This run uses the IHP SG13G2 PDK with a modified .lib file. The gates' delay, capacitance and power values were changed, so the results differ from those of the original IHP SG13G2. The other PDK files (.lef, .gds, wire RC) are unchanged.

**config.mk**
```make
export PLATFORM = ihp-sg13g2
export DESIGN_NAME = vga_timing_gen
export DESIGN_NICKNAME = d
export VERILOG_FILES = /design/src/rtl/vga_pkg.sv /design/src/rtl/vga_axis_counter.sv /design/src/rtl/vga_timing_gen.sv
export SDC_FILE = /design/constraint.sdc
export NUM_CORES = 1
export LEC_CHECK = 0
export BUFFER_PORTS_ARGS = -buffer_cell sg13g2_buf_1
export CAP_MARGIN = 5
export CORE_UTILIZATION = 25
export DETAILED_ROUTE_END_ITERATION = 16
export LIB_FILES = /design/modified/sg13g2_stdcell_typ_1p20V_25C.lib
export SYNTH_ARGS = -nofsm -noshare
export SYNTH_HDL_FRONTEND = slang
export SYNTH_SLANG_ARGS = --single-unit
```
**constraint.sdc**
```tcl
create_clock -name frame_Clk -period 1.95 [get_ports frame_Clk]
set_input_delay 0.39 -clock frame_Clk [delete_from_list [all_inputs] [get_ports frame_Clk]]
set_output_delay 0.39 -clock frame_Clk [all_outputs]
set_load 0.01 [all_outputs]
```
**src/rtl/vga_pkg.sv**
```systemverilog
// Shared VGA timing types and default 640x480@60 constants.
// Downstream muxes and sprite blocks import this for vstate_t.
package vga_pkg;

  typedef enum logic [1:0] {
    VActive,
    VFrontPorch,
    VSync,
    VBackPorch
  } vstate_t;

  localparam int H_VIS_DEF  = 640;
  localparam int H_FP_DEF   = 16;
  localparam int H_SYNC_DEF = 96;
  localparam int H_BP_DEF   = 48;
  localparam int V_VIS_DEF  = 480;
  localparam int V_FP_DEF   = 10;
  localparam int V_SYNC_DEF = 2;
  localparam int V_BP_DEF   = 33;

  function automatic vstate_t vdecode(
    input logic [9:0] v,
    input logic [9:0] vis,
    input logic [9:0] fp_end,
    input logic [9:0] sync_end
  );
    vstate_t s;
    if (v < vis)           s = VActive;
    else if (v < fp_end)   s = VFrontPorch;
    else if (v < sync_end) s = VSync;
    else                   s = VBackPorch;
    return s;
  endfunction

endpackage

```
**src/rtl/vga_axis_counter.sv**
```systemverilog
// One timing axis: wrapping counter with registered sync.
// vis decodes the next count so the parent can register blanking.
module vga_axis_counter #(
  parameter int TOTAL      = 800,
  parameter int SYNC_START = 656,
  parameter int SYNC_END   = 751,
  parameter int VIS        = 640
) (
  input  logic       clk,
  input  logic       rst,
  input  logic       en,
  output logic [9:0] count,
  output logic       wrap,
  output logic       sync_n,
  output logic       vis
);

  localparam logic [9:0] LAST = 10'(TOTAL - 1);
  localparam logic [9:0] SS   = 10'(SYNC_START);
  localparam logic [9:0] SE   = 10'(SYNC_END);
  localparam logic [9:0] VL   = 10'(VIS);

  logic [9:0] cnt_q, cnt_d;
  logic       sync_q, sync_d;

  always_comb begin
    cnt_d = cnt_q;
    wrap  = en && (cnt_q == LAST);
    if (en) cnt_d = wrap ? '0 : cnt_q + 10'd1;
    sync_d = !((cnt_d >= SS) && (cnt_d <= SE));
    vis    = cnt_d < VL;
  end

  always_ff @(posedge clk or posedge rst) begin
    if (rst) begin
      cnt_q  <= '0;
      sync_q <= 1'b1;
    end else begin
      cnt_q  <= cnt_d;
      sync_q <= sync_d;
    end
  end

  assign count  = cnt_q;
  assign sync_n = sync_q;

endmodule

```
**src/rtl/vga_timing_gen.sv**
```systemverilog
// VGA raster timing: chained pixel/line counters, syncs,
// registered blanking and a one-cycle frame-start pulse.
module vga_timing_gen
  import vga_pkg::*;
#(
  parameter int H_VIS  = H_VIS_DEF,
  parameter int H_FP   = H_FP_DEF,
  parameter int H_SYNC = H_SYNC_DEF,
  parameter int H_BP   = H_BP_DEF,
  parameter int V_VIS  = V_VIS_DEF,
  parameter int V_FP   = V_FP_DEF,
  parameter int V_SYNC = V_SYNC_DEF,
  parameter int V_BP   = V_BP_DEF
) (
  input  logic       frame_Clk,
  input  logic       Reset,
  input  logic       pixelEn,
  output logic       HS,
  output logic       VS,
  output logic       blank_n,
  output logic [9:0] DrawX,
  output logic [9:0] DrawY,
  output logic       frameStart,
  output vstate_t    VState
);

  localparam int H_TOT = H_VIS + H_FP + H_SYNC + H_BP;
  localparam int V_TOT = V_VIS + V_FP + V_SYNC + V_BP;

  localparam logic [9:0] VV  = 10'(V_VIS);
  localparam logic [9:0] VFE = 10'(V_VIS + V_FP);
  localparam logic [9:0] VSE = 10'(V_VIS + V_FP + V_SYNC);

  logic h_wrap, v_wrap;
  logic h_vis, v_vis;
  logic blank_q, fs_q;

  vga_axis_counter #(
    .TOTAL     (H_TOT),
    .SYNC_START(H_VIS + H_FP),
    .SYNC_END  (H_VIS + H_FP + H_SYNC - 1),
    .VIS       (H_VIS)
  ) u_h (
    .clk   (frame_Clk),
    .rst   (Reset),
    .en    (pixelEn),
    .count (DrawX),
    .wrap  (h_wrap),
    .sync_n(HS),
    .vis   (h_vis)
  );

  // Line counter steps only on the pixel counter's wrap edge.
  vga_axis_counter #(
    .TOTAL     (V_TOT),
    .SYNC_START(V_VIS + V_FP),
    .SYNC_END  (V_VIS + V_FP + V_SYNC - 1),
    .VIS       (V_VIS)
  ) u_v (
    .clk   (frame_Clk),
    .rst   (Reset),
    .en    (h_wrap),
    .count (DrawY),
    .wrap  (v_wrap),
    .sync_n(VS),
    .vis   (v_vis)
  );

  always_ff @(posedge frame_Clk or posedge Reset) begin
    if (Reset) begin
      blank_q <= 1'b1;
      fs_q    <= 1'b0;
    end else begin
      blank_q <= h_vis & v_vis;
      fs_q    <= h_wrap & v_wrap;
    end
  end

  assign blank_n    = blank_q;
  assign frameStart = fs_q;
  assign VState     = vdecode(DrawY, VV, VFE, VSE);

endmodule
```
**ihp-sg13g2_excerpts/config.mk**
```make
# From ihp-sg13g2/config.mk (excerpt)
# A value set with ?= is a default, which the design's own settings replace.
export DONT_USE_CELLS += \
sg13g2_lgcp_1 \
sg13g2_sighold \
sg13g2_slgcp_1 \
sg13g2_dfrbp_2
export MIN_ROUTING_LAYER    ?= Metal2
export MAX_ROUTING_LAYER    ?= Metal5
```
**ihp-sg13g2_excerpts/tech.lef**
```lef
# From ihp-sg13g2/lef/sg13g2_tech.lef (excerpt)
LAYER Metal1
  TYPE ROUTING ;
  DIRECTION HORIZONTAL ;
  PITCH 0.42 ;
  WIDTH 0.16 ;
END Metal1
LAYER Metal2
  TYPE ROUTING ;
  DIRECTION VERTICAL ;
  PITCH 0.48 ;
  WIDTH 0.20 ;
END Metal2
LAYER Metal3
  TYPE ROUTING ;
  DIRECTION HORIZONTAL ;
  PITCH 0.42 ;
  WIDTH 0.20 ;
END Metal3
LAYER Metal4
  TYPE ROUTING ;
  DIRECTION VERTICAL ;
  PITCH 0.48 ;
  WIDTH 0.20 ;
END Metal4
LAYER Metal5
  TYPE ROUTING ;
  DIRECTION HORIZONTAL ;
  PITCH 0.42 ;
  WIDTH 0.20 ;
END Metal5
# From ihp-sg13g2/lef/sg13g2_stdcell.lef (excerpt)
SITE CoreSite
  CLASS CORE ;
  SIZE 0.48 BY 3.78 ;
END CoreSite
```
**ihp-sg13g2_excerpts/setRC.tcl**
```tcl
# From ihp-sg13g2/setRC.tcl (excerpt)
# kohm/um and pF/um, for estimates until the routed wires are extracted.
set_layer_rc -layer Metal2 -resistance 2.53519E-03 -capacitance 1.69121E-04
set_layer_rc -layer Metal3 -resistance 1.54329E-03 -capacitance 1.82832E-04
set_layer_rc -layer Metal4 -resistance 6.31424E-04 -capacitance 1.66454E-04
set_layer_rc -layer Metal5 -resistance 6.84051E-04 -capacitance 8.57431E-05
set_wire_rc -signal -resistance 2.07259E-03 -capacitance 1.73072E-04
set_wire_rc -clock -resistance 2.48603E-03 -capacitance 1.44812E-04
```
**ihp-sg13g2_excerpts/modified/cells.lib**
```liberty
/* modified .lib (not the original values) */
/* An excerpt, not the whole library; the values are the modified ones that the flow read. It holds,
   for a selection of cell families, the type with the most instances after synthesis of the first
   run. It also covers part of the worst setup path after synthesis of the first run. Some of that
   path's arcs have their delay table, with only the index points near the path's slews and loads.
   Of an arc's conditions, only those that set its delay on the path are kept. Further tables are
   examples, with their first few index points only. Other cells, attributes and tables are omitted.
   */
/* /design/modified/sg13g2_stdcell_typ_1p20V_25C.lib (modified) */
library (sg13g2_stdcell_typ_1p20V_25C) {
  delay_model : table_lookup;
  capacitive_load_unit (1,pf);
  leakage_power_unit : "1pW";
  time_unit : "1ns";
  voltage_unit : "1V";
  input_threshold_pct_fall : 50;
  input_threshold_pct_rise : 50;
  nom_voltage : 1.2;
  output_threshold_pct_fall : 50;
  output_threshold_pct_rise : 50;
  slew_lower_threshold_pct_fall : 20;
  slew_lower_threshold_pct_rise : 20;
  slew_upper_threshold_pct_fall : 80;
  slew_upper_threshold_pct_rise : 80;
  power_lut_template (POWER_7x7ds1) {
    variable_1 : input_transition_time;
    variable_2 : total_output_net_capacitance;
  }
  lu_table_template (TIMING_DELAY_7x7ds1) {
    variable_1 : input_net_transition;
    variable_2 : total_output_net_capacitance;
  }
  power_lut_template (passive_POWER_7x1ds1) {
    variable_1 : input_transition_time;
  }
  cell (sg13g2_a21oi_1) {
    area : 9.072;
    cell_leakage_power : 58.3833;
    pin (Y) {
      direction : "output";
      function : "!((A1*A2)+B1)";
      max_capacitance : 0.3;
      timing () {
        related_pin : "A1";
        timing_sense : negative_unate;
        timing_type : combinational;
        cell_rise (TIMING_DELAY_7x7ds1) {
          index_1 ("0.0186, 0.0966, 0.174");
          index_2 ("0.001, 0.0234");
          values ( \
            "0.068958, 0.262693", \
            "0.106792, 0.310408", \
            "0.127503, 0.350524" \
          );
        }
      }
    }
    pin (A1) {
      direction : "input";
      capacitance : 0.00298378;
    }
    pin (A2) {
      direction : "input";
      capacitance : 0.003019;
    }
    pin (B1) {
      direction : "input";
      capacitance : 0.00284951;
    }
  }
  cell (sg13g2_and2_1) {
    area : 9.072;
    cell_leakage_power : 110.088;
    pin (X) {
      direction : "output";
      function : "(A*B)";
      max_capacitance : 0.3;
    }
    pin (A) {
      direction : "input";
      capacitance : 0.00279682;
    }
    pin (B) {
      direction : "input";
      capacitance : 0.00278973;
    }
  }
  cell (sg13g2_and4_2) {
    area : 16.3296;
    pin (X) {
      direction : "output";
      function : "(A*B*C*D)";
      max_capacitance : 0.6;
      timing () {
        related_pin : "D";
        timing_sense : positive_unate;
        timing_type : combinational;
        cell_rise (TIMING_DELAY_7x7ds1) {
          index_1 ("0.0966, 0.174, 0.3294, 0.6408");
          index_2 ("0.001, 0.0468, 0.078");
          values ( \
            "0.375506, 0.565215, 0.656541", \
            "0.416976, 0.608213, 0.699226", \
            "0.482909, 0.679043, 0.770931", \
            "0.586061, 0.792654, 0.887004" \
          );
        }
      }
    }
    pin (A) {
      direction : "input";
      capacitance : 0.00261104;
    }
    pin (B) {
      direction : "input";
      capacitance : 0.00274184;
    }
    pin (C) {
      direction : "input";
      capacitance : 0.00273943;
    }
    pin (D) {
      direction : "input";
      capacitance : 0.00274681;
    }
  }
  cell (sg13g2_buf_4) {
    area : 14.5152;
    cell_leakage_power : 185.545;
    pin (X) {
      direction : "output";
      function : "A";
      max_capacitance : 1.2;
      timing () {
        related_pin : "A";
        timing_sense : positive_unate;
        timing_type : combinational;
        cell_fall (TIMING_DELAY_7x7ds1) {
          index_1 ("0.0966, 0.174");
          index_2 ("0.001, 0.0936");
          values ( \
            "0.122809, 0.203018", \
            "0.153166, 0.23594" \
          );
        }
      }
    }
    pin (A) {
      direction : "input";
      capacitance : 0.00429449;
    }
  }
  cell (sg13g2_dfrbpq_1) {
    area : 48.9888;
    cell_leakage_power : 275.679;
    pin (Q) {
      direction : "output";
      function : "IQ";
      max_capacitance : 0.3;
      timing () {
        related_pin : "CLK";
        timing_sense : non_unate;
        timing_type : rising_edge;
        cell_rise (TIMING_DELAY_7x7ds1) {
          index_1 ("0.0186, 0.0966");
          index_2 ("0.001, 0.0234, 0.039, 0.0648");
          values ( \
            "0.282925, 0.401016, 0.479418, 0.609503", \
            "0.350928, 0.470061, 0.548673, 0.678109" \
          );
        }
      }
    }
    pin (CLK) {
      direction : "input";
      capacitance : 0.00240962;
      internal_power () {
        rise_power (passive_POWER_7x1ds1) {
          index_1 ("0.0186, 0.0966, 0.174");
          values ( \
            "0.0134771, 0.0130058, 0.013038" \
          );
        }
      }
    }
    pin (D) {
      direction : "input";
      capacitance : 0.00123507;
    }
    pin (RESET_B) {
      direction : "input";
      capacitance : 0.00442539;
    }
    ff (IQ,IQN) {
      clear : "RESET_B'";
      clocked_on : "CLK";
      next_state : "D";
    }
  }
  cell (sg13g2_inv_1) {
    area : 5.4432;
    cell_leakage_power : 28.9815;
    pin (Y) {
      direction : "output";
      function : "!(A)";
      max_capacitance : 0.3;
      timing () {
        related_pin : "A";
        timing_sense : negative_unate;
        timing_type : combinational;
        cell_rise (TIMING_DELAY_7x7ds1) {
          index_1 ("0.0186, 0.0966, 0.174");
          index_2 ("0.001, 0.0234");
          values ( \
            "0.0220042, 0.0908397", \
            "0.0426217, 0.136296", \
            "0.0529215, 0.172302" \
          );
        }
      }
    }
    pin (A) {
      direction : "input";
      capacitance : 0.00275275;
    }
  }
  cell (sg13g2_mux2_2) {
    area : 19.9584;
    cell_leakage_power : 191.761;
    pin (X) {
      direction : "output";
      function : "(!S*A0)+(S*A1)";
      max_capacitance : 0.6;
      timing () {
        related_pin : "S";
        timing_sense : negative_unate;
        timing_type : combinational;
        when : "(A0 * !A1)";
        cell_fall (TIMING_DELAY_7x7ds1) {
          index_1 ("0.174, 0.3294, 0.6408");
          index_2 ("0.001, 0.0468");
          values ( \
            "0.377738, 0.516166", \
            "0.431668, 0.570018", \
            "0.510382, 0.648472" \
          );
        }
      }
    }
    pin (A0) {
      direction : "input";
      capacitance : 0.00307701;
    }
    pin (A1) {
      direction : "input";
      capacitance : 0.00319155;
    }
    pin (S) {
      direction : "input";
      capacitance : 0.00559682;
    }
  }
  cell (sg13g2_nand2_1) {
    area : 7.2576;
    cell_leakage_power : 30.8733;
    pin (Y) {
      direction : "output";
      function : "!(A*B)";
      max_capacitance : 0.3;
      internal_power () {
        related_pin : "B";
        rise_power (POWER_7x7ds1) {
          index_1 ("0.0186, 0.0966");
          index_2 ("0.001, 0.0234, 0.039");
          values ( \
            "0.00189897, 0.0020426, 0.00201857", \
            "0.00175046, 0.00191008, 0.00191514" \
          );
        }
      }
    }
    pin (A) {
      direction : "input";
      capacitance : 0.00251076;
    }
    pin (B) {
      direction : "input";
      capacitance : 0.00259096;
    }
  }
  cell (sg13g2_nand3_1) {
    area : 9.072;
    pin (Y) {
      direction : "output";
      function : "!(A*B*C)";
      max_capacitance : 0.3;
      timing () {
        related_pin : "C";
        timing_sense : negative_unate;
        timing_type : combinational;
        cell_fall (TIMING_DELAY_7x7ds1) {
          index_1 ("0.0966, 0.174, 0.3294");
          index_2 ("0.001, 0.0234");
          values ( \
            "0.13926, 0.375922", \
            "0.167814, 0.420307", \
            "0.207058, 0.496321" \
          );
        }
      }
    }
    pin (A) {
      direction : "input";
      capacitance : 0.0025054;
    }
    pin (B) {
      direction : "input";
      capacitance : 0.00261826;
    }
    pin (C) {
      direction : "input";
      capacitance : 0.00259188;
    }
  }
  cell (sg13g2_nor2_1) {
    area : 7.2576;
    cell_leakage_power : 29.8525;
    pin (Y) {
      direction : "output";
      function : "!(A+B)";
      max_capacitance : 0.3;
    }
    pin (A) {
      direction : "input";
      capacitance : 0.00258458;
    }
    pin (B) {
      direction : "input";
      capacitance : 0.0024812;
    }
  }
  cell (sg13g2_nor4_1) {
    area : 10.8864;
    pin (Y) {
      direction : "output";
      function : "!(A+B+C+D)";
      max_capacitance : 0.3;
      timing () {
        related_pin : "B";
        timing_sense : negative_unate;
        timing_type : combinational;
        cell_rise (TIMING_DELAY_7x7ds1) {
          index_1 ("0.0186, 0.0966");
          index_2 ("0.001, 0.0234");
          values ( \
            "0.118741, 0.404263", \
            "0.145557, 0.432394" \
          );
        }
      }
    }
    pin (A) {
      direction : "input";
      capacitance : 0.00253874;
    }
    pin (B) {
      direction : "input";
      capacitance : 0.00255255;
    }
    pin (C) {
      direction : "input";
      capacitance : 0.00252648;
    }
    pin (D) {
      direction : "input";
      capacitance : 0.0024077;
    }
  }
  cell (sg13g2_o21ai_1) {
    area : 9.072;
    cell_leakage_power : 83.5824;
    pin (Y) {
      direction : "output";
      function : "!((A1+A2)*B1)";
      max_capacitance : 0.3;
      timing () {
        related_pin : "A1";
        timing_sense : negative_unate;
        timing_type : combinational;
        cell_rise (TIMING_DELAY_7x7ds1) {
          index_1 ("0.0186, 0.0966");
          index_2 ("0.001, 0.0234");
          values ( \
            "0.113631, 0.380166", \
            "0.162092, 0.435254" \
          );
        }
      }
    }
    pin (A1) {
      direction : "input";
      capacitance : 0.00394471;
    }
    pin (A2) {
      direction : "input";
      capacitance : 0.0039085;
    }
    pin (B1) {
      direction : "input";
      capacitance : 0.00375527;
    }
  }
  cell (sg13g2_or4_1) {
    area : 14.5152;
    cell_leakage_power : 57.0901;
    pin (X) {
      direction : "output";
      function : "(A+B+C+D)";
      max_capacitance : 0.3;
      timing () {
        related_pin : "A";
        timing_sense : positive_unate;
        timing_type : combinational;
        cell_rise (TIMING_DELAY_7x7ds1) {
          index_1 ("0.0186, 0.0966, 0.174");
          index_2 ("0.001, 0.0234");
          values ( \
            "0.0722785, 0.146794", \
            "0.118374, 0.192726", \
            "0.150227, 0.225901" \
          );
        }
      }
    }
    pin (A) {
      direction : "input";
      capacitance : 0.00307954;
    }
    pin (B) {
      direction : "input";
      capacitance : 0.00297161;
    }
    pin (C) {
      direction : "input";
      capacitance : 0.00293262;
    }
    pin (D) {
      direction : "input";
      capacitance : 0.00283493;
    }
  }
  cell (sg13g2_xnor2_1) {
    area : 14.5152;
    cell_leakage_power : 91.5405;
    pin (Y) {
      direction : "output";
      function : "!(A^B)";
      max_capacitance : 0.3;
      timing () {
        related_pin : "A";
        timing_sense : non_unate;
        timing_type : combinational;
        cell_rise (TIMING_DELAY_7x7ds1) {
          index_1 ("0.0186, 0.0966");
          index_2 ("0.001, 0.0234, 0.039");
          values ( \
            "0.0712589, 0.244204, 0.362015", \
            "0.107339, 0.286344, 0.404631" \
          );
        }
      }
      internal_power () {
        related_pin : "B";
        rise_power (POWER_7x7ds1) {
          index_1 ("0.0186, 0.0966");
          index_2 ("0.001, 0.0234");
          values ( \
            "0.00851149, 0.00847611", \
            "0.00815069, 0.00831938" \
          );
        }
      }
    }
    pin (A) {
      direction : "input";
      capacitance : 0.00657749;
    }
    pin (B) {
      direction : "input";
      capacitance : 0.00595332;
    }
  }
}
```
# results with the modified .lib
======== Use of the excerpt's cells after synthesis of the first run ========
cells by type
  library cell      number  total area (µm²)
  dfrbpq_1          24      1175.7
  xnor2_1           12      174.2
  nand2_1           11      79.8
  inv_1             10      54.4
  nand3_1           8       72.6
  o21ai_1           7       63.5
  nor2_1            7       50.8
  a21oi_1           5       45.4
  nor4_1            4       43.5
  and2_1            4       36.3
  mux2_2            1       20.0
  and4_2            1       16.3
  buf_4             1       14.5
  or4_1             1       14.5
  other types (17)  36      422.7
  total             132     2284.3

======== Worst setup path after synthesis of the first run, arc by arc ========
Ideal clock, no wire load.
launch
  path kind ............................... register -> register
  clock arrival at the launching flip-flop .. 0.0000 ns
arc by arc
  library cell  pins      edges         input slew (ns)  load (pF)  arc delay (ns)  arrival at the output (ns)
  dfrbpq_1      CLK to Q  rise to rise  0.0000           0.0243     0.3891          0.3891
  and4_2        D to X    rise to rise  0.1932           0.0168     0.4914          0.8805
  nand3_1       C to Y    rise to fall  0.1356           0.0041     0.1877          1.0681
  buf_4         A to X    fall to fall  0.1577           0.0241     0.1673          1.2354
  nor3_2        A to Y    fall to rise  0.0470           0.0197     0.1744          1.4098
  mux2_2        S to X    rise to fall  0.1890           0.0050     0.3952          1.8050
  nor4_1        B to Y    fall to rise  0.0775           0.0012     0.1419          1.9469
at the end point
  arrival time ............................ 1.9469 ns
  required time ........................... 1.6950 ns
  path slack .............................. -0.2520 ns

# results with the modified .lib
==> results of run 1 <==
power breakdown:
group          total, mW  internal [mW]  switching, mW
Clock              0.187         0.0825          0.105
Combinational      0.198         0.0833          0.115
Sequential         0.953          0.924         0.0291
layout make-up:
| cell class | instances | area [um2] | share of cell area, % |
|---|---|---|---|
| flip-flops and latches | 24 | 1190 | 40.1 |
| repair buffers | 72 | 550 | 18.6 |
| inverters | 10 | 54.4 | 1.84 |
| clock buffers | 8 | 94.3 | 3.19 |
| multi-input cells | 95 | 1070 | 36.3 |
kinds of logic after synthesis:
group	Yosys count	synth area share, %
compound gates	16	6.99
xor+xnor	15	9.53
buf+inv	13	3.73
flops	24	51.5
mux	1	0.874
simple gates	63	27.4
worst paths after layout:
kind                                        startpoint                endpoint  slack [ps]  depth (start not counted)
worst max-delay path            u_h.count[0]$_DFF_PP0_       blank_n$_DFF_PP1_           4                          6
worst min-delay path                           pixelEn  u_h.count[0]$_DFF_PP0_         470                          3
worst max register to register  u_h.count[0]$_DFF_PP0_       blank_n$_DFF_PP1_           4                          6
worst min register to register  u_h.count[5]$_DFF_PP0_  u_h.count[8]$_DFF_PP0_         570                          2
max in group asynchronous                        Reset  u_v.count[8]$_DFF_PP0_         940                          3
min in group asynchronous                        Reset  u_h.count[1]$_DFF_PP0_         630                          2
registers in the layout, indices dropped and copies added (netlist names):
name / count
u_h.count: 10
u_v.count: 10
blank_n: 1
frameStart: 1
u_h.sync_n: 1
u_v.sync_n: 1
cells in the mapped netlist (all sizes together):
cell type,count
buf,3
xor2,3
nand3b,2
dfrbpq,24
a22oi,1
a21oi,5
nor3,6
and4,4
nor2,7
nand4,6
nand2,12
and2,4
or2,1
a221oi,1
and3,3
xnor2,12
or4,1
nand2b,2
nand3,8
o21ai,7
a21o,2
nor2b,2
mux2,1
nor4,5
inv,10
worst register-to-register path: cells and delay by family, from the launching register on:
family | cells | stage delay (ps)
buf+inv | 1 | 220
compound gates | 1 | 250
flops | 1 | 350
simple gates | 4 | 890
metal layers:
metal   up-vias  GRT usage [%]  routed length (um)
Metal5        -              0                   0
Metal4        0              0                  60
Metal3       12           6.40                2080
Metal2      469           9.29                2420
Metal1      635              -                   -
repair_timing:
item,CTS,global route
setup buffers,2,6
pin swaps,4,12
resized for setup,1,17
setup endpoints to repair,5,16
per-stage QoR:
step | worst slack, ps | hold WS, ps | setup TNS (ps) | power (mW)
6_report | 4.18 | 470 | 0 | 1.34
5_1_grt | -138 | 493 | -867 | 1.40
4_1_cts | -15.4 | 465 | -25.5 | 1.34
3_5_place_dp | -212 | 566 | -1600 | 1.15
3_3_place_gp | -164 | 559 | -1260 | 1.15
2_1_floorplan | -93.7 | 502 | -215 | 1.07
==> impl_metrics.yaml, run 1 <==
floorplanning:
  die_h_um: 131
  core_um2: 8620
  num_rows: 24
  ios: 29
  start_util_pct: 26.5
  die_w_um: 131
  taps: 0
  die-area_um2: 17100
status:
  outcome: "finished clean"
worst_setup_path:
  slowest_stage: "and4_2"
  slowest_delay_ps: 360
  arrival_ps: 1970
  required_ps: 1970
  cpLargestDelayFamily: "simple AND/OR/NAND/NOR gates"
  critPathKind: "reg -> reg"
  worst-path-max-fanout: 6
  critPathLaunchType: "register"
  path_buf_inv: 1
  crit_path_end_kind: "register"
  crit_chain: "and4_2, nand3_1, buf_2, o21ai_1, or4_1, nand3b_1"
final_layout:
  diodes: 0
  final_cells: 209
  fillers: 597
  layout_common_cells: "buf_1 (68), dfrbpq_1 (18), xnor2_1 (12)"
  utilization_pct: 34.3
  drive_above_1_share_pct: 15.3
  fin_nets: 211
  area_growth_pct: 29.5
  stdcell_area_um2: 2960
  final_common_cell: "buf_1"
timing:
  period_share_pct: 99.8
  setup_viol: 0
  drv_fanout: 0
  hold_viol_final: 0
  finalMaxSlewViolations: 0
  fin_worst_skew_ps: 3.76
  max_slew_margin_pct: 87.7
  fin_crit_ps: 1950
  fmax_mhz: 514
  tightest_slew_ps: 309
  rsz0062_at_grt: "yes"
placed_design:
  dpl.cell_count: 193
  post_dp_cell_area_um2: 2730
  dp_hpwl_um: 3510
  routabilityCongestion: 0.472
  numPortBuffers: 28
logic_synthesis:
  synthCells: 132
  netlist_area_um2: 2280
  synth-seq-area-share_pct: 51.5
  syn_nets: 135
  synthTopCellsByArea: "dfrbpq_1 (51%), xnor2_1 (7.6%), nand2_1 (3.5%)"
  ys_ff_latch: 24
  yosysTopAreaCellShare_pct: 51.5
  syn_area_per_cell_um2: 17.3
  synthDistinctLibCells: 31
  yosysTopAreaCell: "dfrbpq_1"
  yosysWarnings: 1
clocking:
  cts.htree.levels: 2
  clock_path_buffers: 2
  clk_pin_slew_worst_paths_ps: 60
  root_buffer: "buf_4"
  cts_hold_buf: 0
  cts_sinks: 24
  clk_latency_ps: 250
  cts_tree: "done"
  numCtsBuffers: 5
pwr:
  p_per_area_nw_per_um2: 452
  p_leak_nw: 183
  peakVddDrop_uv: 4990
route:
  dr.pass1.iters: 4
  drt-initial-drc-count: 85
  drc: 0
  wire_per_inst_um: 21.8
  vias: 1116
  ant_nets: 0
  wl_um: 4560
  viasPerCell: 5.34
global_routing:
  overflow: 0
  grt_pass1_vias: 1195
  grt_max_degree: 9
  antenna_found_initial: 0
  grt_pass1_wl_um: 7380
  grt_usage_pct: 3.84
hold_path:
  hold_class: "in -> reg"
run:
  max_cap_violations: 0
Power figures use the tool's default switching activity.
==> run 2, diff against run 1 <==
CELL_PAD_IN_SITES_DETAIL_PLACEMENT = 2   (was default)
CELL_PAD_IN_SITES_GLOBAL_PLACEMENT = 2   (was default)
CORE_ASPECT_RATIO = 1.2   (was default)
PLACE_DENSITY_LB_ADDON = 0.1   (was default)
# results with the modified .lib
==> impl_metrics.yaml, run 2 (synthesized netlist as in run 1, its figures left out) <==
clocking:
  clk_pin_slew_worst_paths_ps: 60
  clock_path_buffers: 2
  cts_sinks: 24
  numCtsBuffers: 5
  cts_tree: "done"
  cts.htree.levels: 2
  clk_latency_ps: 240
  cts_hold_buf: 0
  root_buffer: "buf_4"
timing:
  hold_viol_final: 0
  setup_viol: 2
  rsz0062_at_grt: "yes"
  period_share_pct: 101
  finalWorstSetupSlack_ps: -11.1
  drv_fanout: 0
  fmax_mhz: 510
  finalMaxSlewViolations: 0
  fin_worst_skew_ps: 1.93
  tightest_slew_ps: 269
  max_slew_margin_pct: 89.3
  fin_crit_ps: 1960
worst_setup_path:
  worst-path-max-fanout: 6
  ff2ff_setup_slack_ps: -10
  required_ps: 1950
  crit_path_end_kind: "register"
  critPathKind: "reg -> reg"
  critPathLaunchType: "register"
  arrival_ps: 1960
placed_design:
  numPortBuffers: 28
  post_dp_cell_area_um2: 2740
  routabilityCongestion: 0.466
  dp_hpwl_um: 4500
global_routing:
  grt_pass1_wl_um: 8900
  grt_pass1_vias: 1310
  overflow: 0
  grt_max_degree: 9
  grt_usage_pct: 4.71
  antenna_found_initial: 0
floorplanning:
  start_util_pct: 25.8
  core_um2: 8870
  taps: 0
  die_w_um: 122
  num_rows: 27
  die_h_um: 140
  die-area_um2: 17100
  ios: 29
final_layout:
  diodes: 0
  fillers: 637
  utilization_pct: 33.7
  area_growth_pct: 31.0
  fin_nets: 219
  layout_common_cells: "buf_1 (77), dfrbpq_1 (14), xnor2_1 (12)"
  drive_above_1_share_pct: 15.2
  final_common_cell: "buf_1"
  stdcell_area_um2: 2990
pwr:
  p_per_area_nw_per_um2: 449
  p_leak_nw: 189
  finalPower_mw: 1.34
  peakVddDrop_uv: 4080
run:
  max_cap_violations: 0
status:
  failed_checks: "negative setup slack"
  outcome: "finished with violations"
route:
  viasPerCell: 5.52
  wl_um: 5690
  drt-initial-drc-count: 42
  ant_nets: 0
  wire_per_inst_um: 26.2
  drc: 0
  dr.pass1.iters: 4
  vias: 1197
hold_path:
  hold_class: "in -> async"
==> run 2: cell count changes in the layout (fill, tap and decap cells not counted), sizes merged <==
cell / previous run / this run
buf: 80 / 88
==> run 2: timing repair <==
action,CTS,global route
endpoints found under the hold margin,0,0
gates resized for setup,10,9
pin swaps,9,9
setup endpoints to repair,15,15
setup buffers,4,10
==> run 2: final cells by class <==
class / instances / area (um2) / area share, %
sequential: 24 / 1190 / 39.9
multi-input combinational: 95 / 1050 / 35.2
timing repair buffer: 80 / 597 / 20.0
clock buffer: 8 / 94.3 / 3.15
inverter: 10 / 54.4 / 1.82
==> run 2: final timing paths <==
path	startpoint	to	depth (start not counted)
hold / removal	Reset	blank_n$_DFF_PP1_	2
setup / recovery	u_h.count[2]$_DFF_PP0_	blank_n$_DFF_PP1_	7
max in group asynchronous	Reset	u_v.count[9]$_DFF_PP0_	3
min in group frame_Clk	pixelEn	u_h.count[0]$_DFF_PP0_	3
hold reg to reg	u_v.count[4]$_DFF_PP0_	u_v.count[4]$_DFF_PP0_	1
setup reg to reg	u_h.count[2]$_DFF_PP0_	blank_n$_DFF_PP1_	7
==> run 2: where the power goes <==
part / internal, mW / switching [mW]
Sequential: 0.922 / 0.0239
Combinational: 0.0780 / 0.130
Clock: 0.0825 / 0.106
Total: 1.08 / 0.260
==> run 2: routing by layer <==
layer / global-route usage, % / routed length, um / vias to the layer above
Metal5: 0 / 0 / -
Metal3: 6.55 / 2160 / 0
Metal4: 0 / 0 / 0
Metal2: 12.9 / 3530 / 545
Metal1: - / - / 652
==> run 2: critical path: stages, from the launching register on <==
cell and delay (ps):
dfrbpq_2 360, and4_2 390, nand3_1 220, buf_2 210, buf_1 120, nor4_1 140
or4_1 150, nand3b_1 130
==> run 2: metrics by stage <==
step           setup slack, ps  TNS, ps  hold WS [ps]  std cells
2_1_floorplan            -93.7     -215           502        132
3_3_place_gp              -306    -2390           538        195
3_5_place_dp              -364    -3030           555        195
4_1_cts                  -17.1    -28.8           504        207
5_1_grt                   -171    -1190           515        217
6_report                 -11.1    -14.9           511        217
